`config.mk`:
```
export PLATFORM = asap7
export DESIGN_NAME = seq_detector_param
export DESIGN_NICKNAME = d
export VERILOG_FILES = /design/src/rtl/seq_detector_param.sv
export SDC_FILE = /design/constraint.sdc
export NUM_CORES = 1
export LEC_CHECK = 0
export ABC_CLOCK_PERIOD_IN_PS = 340
export BUFFER_PORTS_ARGS = -buffer_cell BUFx2_ASAP7_75t_R
export CORE_MARGIN = 2
export CORE_UTILIZATION = 54
export CORNER = TC
export DETAILED_ROUTE_END_ITERATION = 10
export PLACE_DENSITY = 0.78
export SKIP_LAST_GASP = 1
export SYNTH_ARGS = -nofsm -noshare
export SYNTH_HDL_FRONTEND = slang
export SYNTH_SLANG_ARGS = --single-unit
```
`constraint.sdc`:
```
# times in ps, capacitances in fF
create_clock -name clk -period 340 [get_ports clk]
set_input_delay 51 -clock clk [delete_from_list [all_inputs] [get_ports clk]]
set_output_delay 51 -clock clk [all_outputs]
set_load 0.5 [all_outputs]
```
`src/rtl/seq_detector_param.sv`:
```
// Runtime-programmable serial pattern recogniser with overlap/non-overlap modes,
// registered one-cycle match pulse and a saturating match counter.
module seq_detector_param #(
  parameter int             N       = 8,
  parameter int             CNT_W   = 8,
  parameter logic [N-1:0]   RST_PAT = N'(3'b101),
  parameter int             RST_LEN = 3,
  parameter bit             RST_OVL = 1'b1,
  localparam int            LW      = $clog2(N) + 1
) (
  input  logic             clk,
  input  logic             rst,
  input  logic             x,
  input  logic             x_valid,
  input  logic             cfg_load,
  input  logic [N-1:0]     cfg_pat,
  input  logic [LW-1:0]    cfg_len,
  input  logic             cfg_ovl,
  input  logic             cnt_clr,
  output logic             y,
  output logic [CNT_W-1:0] match_cnt,
  output logic [LW-1:0]    cur_len
);

  localparam logic [LW-1:0]    LEN_MAX = LW'(N);
  localparam logic [LW-1:0]    LEN_RST = LW'(RST_LEN);
  localparam logic [CNT_W-1:0] CNT_MAX = '1;

  // The oldest history bit is shifted out before it can ever be compared,
  // so only N-1 bits need to be stored.
  logic [N-2:0]     hist, hist_d;
  logic [LW-1:0]    fill, fill_d;
  logic [N-1:0]     pat, pat_d;
  logic [LW-1:0]    len, len_d;
  logic             ovl, ovl_d;
  logic             y_d;
  logic [CNT_W-1:0] cnt_d;

  logic [N-1:0]     h_shift;
  logic [N-1:0]     len_mask;
  logic [LW-1:0]    f_inc;
  logic [LW-1:0]    len_clamped;
  logic             hit;

  // NOTE: every combinational output gets a default first so no path leaves
  // a variable unassigned, which would infer a latch.
  always_comb begin
    h_shift = {hist, x};
    f_inc   = (fill >= LEN_MAX) ? LEN_MAX : fill + LW'(1);

    for (int i = 0; i < N; i++) begin
      len_mask[i] = (LW'(i) < len);
    end

    hit = x_valid && !cfg_load && (f_inc >= len)
          && (((h_shift ^ pat) & len_mask) == '0);

    if (cfg_len == '0)         len_clamped = LW'(1);
    else if (cfg_len > LEN_MAX) len_clamped = LEN_MAX;
    else                        len_clamped = cfg_len;

    hist_d = hist;
    fill_d = fill;
    pat_d  = pat;
    len_d  = len;
    ovl_d  = ovl;
    y_d    = 1'b0;

    if (cfg_load) begin
      pat_d  = cfg_pat;
      len_d  = len_clamped;
      ovl_d  = cfg_ovl;
      hist_d = '0;
      fill_d = '0;
    end else if (x_valid) begin
      hist_d = h_shift[N-2:0];
      // A non-overlap match restarts accumulation; stale history is masked by fill.
      fill_d = (hit && !ovl) ? '0 : f_inc;
      y_d    = hit;
    end

    cnt_d = cnt_clr ? '0 : match_cnt;
    if (hit && (cnt_d != CNT_MAX)) begin
      cnt_d = cnt_d + CNT_W'(1);
    end
  end

  // NOTE: sequential state uses non-blocking assignments so every register
  // samples the pre-edge values regardless of statement order.
  always_ff @(posedge clk or posedge rst) begin
    if (rst) begin
      hist      <= '0;
      fill      <= '0;
      pat       <= RST_PAT;
      len       <= LEN_RST;
      ovl       <= RST_OVL;
      y         <= 1'b0;
      match_cnt <= '0;
    end else begin
      hist      <= hist_d;
      fill      <= fill_d;
      pat       <= pat_d;
      len       <= len_d;
      ovl       <= ovl_d;
      y         <= y_d;
      match_cnt <= cnt_d;
    end
  end

  assign cur_len = len;

endmodule

```
Yosys cells after proc, flatten, opt, wreduce, memory -nomap -nowiden
Index checks and enable logic that the tools add are counted.

$add $sub $neg: 2. Multipliers: 0. Divide/modulo/power cells: 0. Order comparisons: 11. Equality and inequality tests: 1. Shifts and indexed selects: 0. Multiplexer cells: 12. Bitwise operators: 2. Reduce and logical (&&, ||, !) cells: 10.

Operators with widths (number): 2-to-1 mux 4 bit (6); less-than comparator 3 x 4 -> 1 bit (first input constant) (4); 2-to-1 mux 8 bit (2); 2-to-1 mux 7 bit (2); adder 8 x 1 -> 8 bit (second input constant) (1); bitwise AND 8 bit (1); logical NOT 8 bit (1); less-than comparator 1 x 4 -> 1 bit (first input constant) (2); less-than comparator 2 x 4 -> 1 bit (first input constant) (2); != test 8 bit (second input constant) (1); bitwise XOR 8 bit (1); logical AND 1 bit (5); adder 4 x 1 -> 4 bit (second input constant) (1); greater-or-equal comparator 4 bit (1); greater-or-equal comparator 4 bit (second input constant) (1); > comparator 4 bit (second input constant) (1); logical NOT 4 bit (1); logical NOT 1 bit (2); 2-to-1 mux 1 bit (2); nonzero test 2 bit (1).

Flip-flop bits (word level): 33. Latch bits: 0. Bits in writable memories: 0. ROM bits: 0. Input bits: 19. Output and inout bits: 13. Word-level logic and storage cells: 45. Memories kept: 0.

Logic depth before layout (Yosys ltp)
Gate-level depths: netlist of run 1.

Depth after elaboration: 9. Gate-level depth with buffers: 9. Mapped depth without buffers: 7.

Worst setup path after synthesis of run 1
OpenSTA, ideal clock, no wires.

Path type: register to register. Start: register len[1], in the netlist cur_len[1]. End: register match_cnt[3]. Library setup time: 19.9 ps. Arrival: 280.8 ps. Path slack: 39.3 ps. Stages on the path, launching flop included: 9. Path buffers: 1. Clock period less this slack: 300.7 ps. Cells stage by stage: DFFASRHQNx1 -> OA211x2 -> OA22x2 -> AND4x1 -> OA21x2 -> AND4x1 -> BUFx6f -> AO21x1 -> AND3x2.

Word-level cells in the longest chain between the ends: 6.

RTL lines: from (decl) (line 34) `logic [LW-1:0] len, len_d;`; from (signal assigned) (line 103) `len <= len_d;`; less-than comparator 1 x 4 -> 1 bit, or another cell as far along (line 52) `len_mask[i] = (LW'(i) < len);`; bitwise AND 8 bit (line 56) `&& (((h_shift ^ pat) & len_mask) == '0);`; logical NOT 8 bit (line 56); logical AND 1 bit * (line 56); logical AND 1 bit * (line 83) `if (hit && (cnt_d != CNT_MAX)) begin`; 2-to-1 mux 8 bit * (line 83); via cnt_d[3] (line 37) `logic [CNT_W-1:0] cnt_d;`; to (signal assigned) (line 106) `match_cnt <= cnt_d;`; to (decl) (line 21) `output logic [CNT_W-1:0] match_cnt,`.

Mark *: on every way through the listed nets, which the timed path passes. The rest lies on a longest branch. A chain may end at the register's enable or synchronous reset.

Worst setup path in the final report of run 1
Same ends and word-level chain as after synthesis.

==> metrics.txt, run 1 <==
# diodes 0; Crit path top cell by count AND4x1; clk sinks 33; Die H 11.04 um; Slew headroom between 40% and 50%; Boundary Pins 32; Sw Ratio between 20 and 30%; top cell type by total area after synthesis DFFASRHQNx1; Final ANT Viol Nets 0; core footprint around 47 sq um; Final Hold Fails 0; Worst Setup End Kind flop; most common cell in the netlist DFFASRHQNx1; max-cap viol count 0; Pwr per Cell Area about 6800 mW/mm^2; HPWL Detailed just under 400 um; CTS tree built; top cell type's share of synthesized area between 40% and 50%; # DRC 0; RR Startpoint cur_len[1]; outcome complete, no violations; leading cell types by count after synthesis 33 x DFFASRHQNx1, 26 x INVx1, 20 x NAND2x1, 13 x OA21x2; gr usage total under 10%; CP delay by family, top compound AO/OA/AOI/OAI gates; Final Max Slew Viols 0; post-synthesis cell count 180; row count 25; Detailed Route WL 488 um; Die W about 11 um; final net count between 200 and 300; 1st-iter DRT viols 27; post-placement cell area approximately 32 sq um; Final GP Congestion approximately 0.58; RSZ-0062 raised after global routing false; peak per-stage delay on the critical path between 80 and 90 ps; Starting Density a little under three fifths; synthesis-stage register bit count 33; slew at the pin closest to its max-slew limit between 150 and 200 ps; Avg WL per Cell between 1.5 and 2 um; startpoint types flop; Root Driver BUFx2; WP buf/inv 0; commonest register cell after synthesis DFFASRHQNx1; FMAX a little over 3 GHz; Post-CTS Setup Inserts 0; maximum resistive drop on vdd between 2 and 2.5 mV; final setup skew roughly 4.9 ps; Non-Filler Instances 303; leakage power about 22 nW; fin area 32.89 sq um; Hold Path Class in -> reg; number of port buffers 31; Hold Crit Start cnt_clr; clock latency on the worst-skew pair between 50 and 60 ps; Worst Path Required approximately 370 ps; ys async rst share 100.0%; sequential area share after synthesis ~47%; Inst Count DP slightly below 300; Worst Setup Path Type reg -> reg; Crit Path Max Fanout 8; Mean Syn Cell Area roughly 0.15 sq um; r2r setup slk ~9.6 ps; hold worst-path end match_cnt[1]; worst endpoint data arrival time 365 ps; largest net degree at the start of global routing 31; Comb pwr share 20.7%; Setup violations, final 0; Synth-to-Final Area Change 22.74%; critical-path cell list OA211x2, OA22x2, AND4x1, OA21x2, AND4x1, AO21x1, AND3x2; Cell Int Power between 150 and 200 uW; share of cells above drive strength 1 roughly two fifths; Max clock buf depth 2; total grt overflow 0; hold-fix buffers at CTS 0; 1st-pass router iterations 4; critical path's slowest cell DFFASRHQNx1; P_sw ~66 uW; Mapped Area approximately 27 sq um; die area between 100 and 150 sq um; first-pass GRT wire length 791 um; hold slack between 10 and 15 ps; synth unique cells 29; Area contributors post-synth DFFASRHQNx1 47%, NAND2x1 6.5%, XNOR2x2 6.0%, OA21x2 5.0%, OA211x2 4.4%; vias in the first global route roughly 1.7k; Num CTS Buffers 5; clock share of power a little under two fifths; Seq pwr share ~41%; vias post-DR around 1.8k; post-layout min period around 330 ps; part of the cycle the worst path needs between 90% and 100%; Synthesis Warnings 1; H-tree depth 2; post-route setup TNS 0 ps; vias per std cell a little over 6; Clk pin slew, worst setup/hold paths 31 ps; PostCTS Resize Cnt 0; hold path depth 2; r2r endpoint match_cnt[3]; FF-to-FF path depth 7
sequential cells by signal, indices dropped and copies added, names as in the netlist:
register   cells
y              1
ovl            1
pat            8
match_cnt      8
fill           4
cur_len        4
hist           7
how the worst max path moves through the flow:
stage / from / endpoint / slack (ps) / cells after the start
after floorplan: cur_len[1] / match_cnt[3] / 39 / 8
after global placement: cur_len[1] / match_cnt[3] / 20 / 7
after detailed placement: cur_len[1] / match_cnt[3] / 17 / 7
after CTS: cur_len[1] / match_cnt[3] / 11 / 7
after global routing: cur_len[1] / match_cnt[3] / 0.8 / 7
final: cur_len[1] / match_cnt[3] / 10 / 7
cells in the final DEF (no fill, tap or decap):
master and count:
BUFx2 36, DFFASRHQNx1 33, TIEHIx1 33, INVx1 26
NAND2x1 20, OA21x2 13, XNOR2x2 10, OA211x2 10
AND2x2 9, AND3x1 9, BUFx3 9, AO22x1 6
NOR2x1 5, AO21x1 4, AO32x1 4, OA22x2 3
OR4x1 3, AND4x1 3, XOR2x2 2, XNOR2x1 2
AOI21x1 2, BUFx8 2, OAI21x1 1, INVx2 1
AO31x2 1, OR3x1 1, OR2x2 1, AND5x1 1
AND3x2 1, NOR3x1 1, BUFx10 1
worst reg2reg max path: cells and delay by family (launching register included):
kind             cells  stage delay [ps]
AO/OA/AOI/OAI        4              117
flip-flops           1               86
AND/OR/NAND/NOR      3              112
routing by layer:
layer / global-route usage, % / up-vias / part of all wire (%) / wire, um
M1: - / 711 / - / -
M2: 9.717 / 997 / 34 / 168
M3: 10.28 / 96 / 51 / 247
M4: 2.087 / 29 / 8.4 / 41
M5: 1.978 / 0 / 6.4 / 31
M6: 0 / 0 / 0 / 0
M7: 0 / - / 0 / 0
power by group through the flow:
stage | combinational, mW | sequential (mW) | clock (mW)
2_1_floorplan | 0.0365 | 0.0937 | 0
5_1_grt | 0.0483 | 0.0926 | 0.0889
6_report | 0.0462 | 0.0920 | 0.0847
3_3_place_gp | 0.0456 | 0.0945 | 0
4_1_cts | 0.0461 | 0.0921 | 0.0851
3_5_place_dp | 0.0459 | 0.0948 | 0
metrics by stage:
stage                     power (mW)  util [%]  worst slack [ps]
final                         0.2229     69.95             9.630
after global routing          0.2298     69.95            0.8443
after CTS                     0.2233     69.95             11.37
after detailed placement      0.1407     68.00             17.19
after global placement        0.1401     68.00             20.40
after floorplan               0.1302         -             39.30
kinds of logic (layout without fill, tap and decap cells):
kind of cell	count (synthesis)	in the layout	share of synthesized area [%]
and+or+nand+nor	54	54	18.39
AOI/OAI and AO/OA	44	44	19.10
buffers and inverters	34	75	7.182
DFF	33	33	46.68
xor gates and xnor gates	14	14	8.487
other	1	33	0.1632
final cells by class:
type | instances | area (sq um)
fillers | 261 | 14.13
inverters | 27 | 1.196
flip-flops and latches | 33 | 12.51
repair buffers | 40 | 3.047
well taps | 50 | 1.458
tie cells | 33 | 1.443
multi-input cells | 112 | 12.32
clock buffers | 8 | 0.9185
No activity file was read; power rests on OpenSTA's default activity.
==> inputs of run 2 (changes only) <==
ABC_AREA = 1   (was not set)
PLACE_DENSITY = 0.76   (was 0.78)
==> metrics.txt, run 2 <==
fin area 40.33 sq um (+23%); Final Hold Fails 0 (unchanged); Die W 12.05 um (+9.1%); Root Driver BUFx2; Synth-to-Final Area Change 15.15%; Synthesis Warnings 1 (unchanged); hold-fix buffers at CTS 0 (unchanged); top cell type's share of synthesized area 35.72% (-11 points); # DRC 0 (unchanged); Worst Setup Path Type reg -> reg; PostCTS Resize Cnt 0 (unchanged); Post-CTS Setup Inserts 0 (unchanged); critical-path cell list NAND2x2, NOR2x1, NOR2x1, NOR2x1, NAND3x1, NOR2x2, NAND2x2, OAI21x1, NAND2x2; # diodes 0 (unchanged); total grt overflow 0 (unchanged); most common cell in the netlist NOR2x1; largest net degree at the start of global routing 25 (-19%); HPWL Detailed 500.1 um (+27%); H-tree depth 2 (unchanged); top sig layer M5; FMAX 3.190 GHz (+5.4%); Boundary Pins 32 (unchanged); Pwr per Cell Area 5289 mW/mm^2 (-22%); sequential area share after synthesis 35.72% (-11 points); part of the cycle the worst path needs 92.19% (-5.0 points); number of port buffers 31 (unchanged); Crit Path Max Fanout 7 (-1); Num CTS Buffers 5 (unchanged); final net count 337 (+24%); Filler cells 370 (+42%); Final GP Congestion 0.5558 (-3.5%); core footprint 62.58 sq um (+33%); leading cell types by count after synthesis 40 x NOR2x1, 35 x INVx1, 33 x DFFASRHQNx1, 23 x OAI21x1, 21 x NAND2x1; Clk pin slew, worst setup/hold paths 32 ps (about the same); Area contributors post-synth DFFASRHQNx1 36%, NOR2x1 10%, OAI21x1 7.7%, XOR2x2 5.5%, NAND2x1 5.2%; startpoint types flop; worst endpoint data arrival time 348 ps (-18 ps); Setup violations, final 0 (unchanged); top cell type by total area after synthesis DFFASRHQNx1; Detailed Route WL 607 um (+24%); die area 145.3 sq um (+19%); leakage power 26.77 nW (+19%); peak per-stage delay on the critical path 97 ps (+11 ps); synthesis-stage register bit count 33 (unchanged); biggest regs match_cnt: 8 flops, pat: 8 flops, hist: 7 flops; Mapped Area 35.02 sq um (+31%); row count 29 (+16%); max-cap viol count 0 (unchanged); clk sinks 33 (unchanged); commonest non-fill, non-tap cell in the layout NOR2x1; clock latency on the worst-skew pair 51 ps (about the same); Final Max Slew Viols 0 (unchanged); CP delay by family, top simple AND/OR/NAND/NOR gates; slew at the pin closest to its max-slew limit 170.0 ps (-13.39 ps); RSZ-0062 raised after global routing false; Avg WL per Cell 1.614 um (+0.24%); post-synthesis cell count 254 (+41%); post-layout min period 313.4 ps (-16.92 ps); maximum resistive drop on vdd 1.415 mV (-34%); share of cells above drive strength 1 27.67% (-11 points); Slew headroom 46.89% (+4.2 points); post-route setup TNS 0 ps (unchanged); 1st-pass router iterations 2 (-2); Register Area 12.51 sq um (unchanged); footprint of the multi-input gates 19.46 sq um (+58%); commonest register cell after synthesis DFFASRHQNx1; first-pass GRT wire length 1.022 mm (+29%); outcome complete, no violations; Hold Path Class in -> reg; final setup skew 4.751 ps (-0.1391 ps); CTS tree built; gr usage total 5.262% (+0.32 points); Worst Path Required 374 ps (about the same); Max clock buf depth 2 (unchanged); vias post-DR 2244 (+22%); synth unique cells 32 (+10%); Final ANT Viol Nets 0 (unchanged); wire length on M2 236 um (+40%); Starting Density 55.96% (-1.0 points); Mean Syn Cell Area 0.1379 sq um (-7.4%); vias per std cell 5.968 (-1.3%); Die H 12.05 um (+9.1%); post-placement cell area 39.72 sq um (+24%); M4 Routed Length 41 um (unchanged); most frequent cells in the layout 40 x NOR2x1, 37 x BUFx2, 35 x INVx1, 33 x DFFASRHQNx1, 33 x TIEHIx1; critical path's slowest cell DFFASRHQNx1; WP buf/inv 0 (unchanged); Worst Setup End Kind flop; WL M3 306 um (+24%); 1st-iter DRT viols 57 (+110%); vias in the first global route 2140 (+23%); ys async rst share 100.0% (unchanged)
## run 2: area by class of cell
cell class                 count  share of cell area [%]
inverter                      40                   4.736
sequential                    33                   31.02
tie                           33                   3.579
tap                           58                   4.194
multi-input combinational    169                   48.26
timing repair buffer          36                   6.688
clock buffer                   7                   1.518
## run 2: cell families after synthesis
| kind of cell | count (synthesis) | share of synthesized area (%) |
|---|---|---|
| AOI/OAI and AO/OA | 51 | 16.94 |
| buffers and inverters | 51 | 8.576 |
| other | 1 | 0.1249 |
| xor gates and xnor gates | 19 | 8.743 |
| DFF | 33 | 35.72 |
| and+or+nand+nor | 99 | 29.89 |
## run 2: report_power, final
part	leakage (nW)	switching [mW]	total (mW)	internal (mW)
Clock	0.648	0.0367	0.0644	0.0277
Sequential	5.08	0.00906	0.0885	0.0794
Combinational	21.0	0.0351	0.0605	0.0253
Total	26.8	0.0809	0.213	0.132
## run 2: layer usage
metal / up-vias / track usage [%]
M1: 885 / -
M2: 1246 / 11.69
M3: 86 / 10.62
M4: 27 / 1.592
M5: 0 / 1.579
M6: 0 / 0
M7: - / 0
## run 2: final timing paths
kind,cells after the start,slack (ps),startpoint,end
max,9,27,cur_len[2],match_cnt[3]
min,2,14,cfg_pat[6],pat[6]
max reg2reg,9,27,cur_len[2],match_cnt[3]
min reg2reg,2,72,hist[4],hist[5]
max in group asynchronous,3,215,rst,hist[6]
min in group asynchronous,2,36,rst,hist[4]
## run 2: metrics by stage
step / instances / hold slack, ps / power, mW / worst slack, ps / util, %
final: 376 / 13.73 / 0.2133 / 26.55 / 64.45
after global routing: 376 / 9.929 / 0.2221 / 10.77 / 64.45
after CTS: 376 / 13.30 / 0.2147 / 26.49 / 64.45
after detailed placement: 369 / 73.36 / 0.1517 / 29.26 / 63.47
after global placement: 369 / 72.50 / 0.1510 / 35.81 / 63.47
after floorplan: 286 / 57.74 / 0.1429 / 46.50 / -
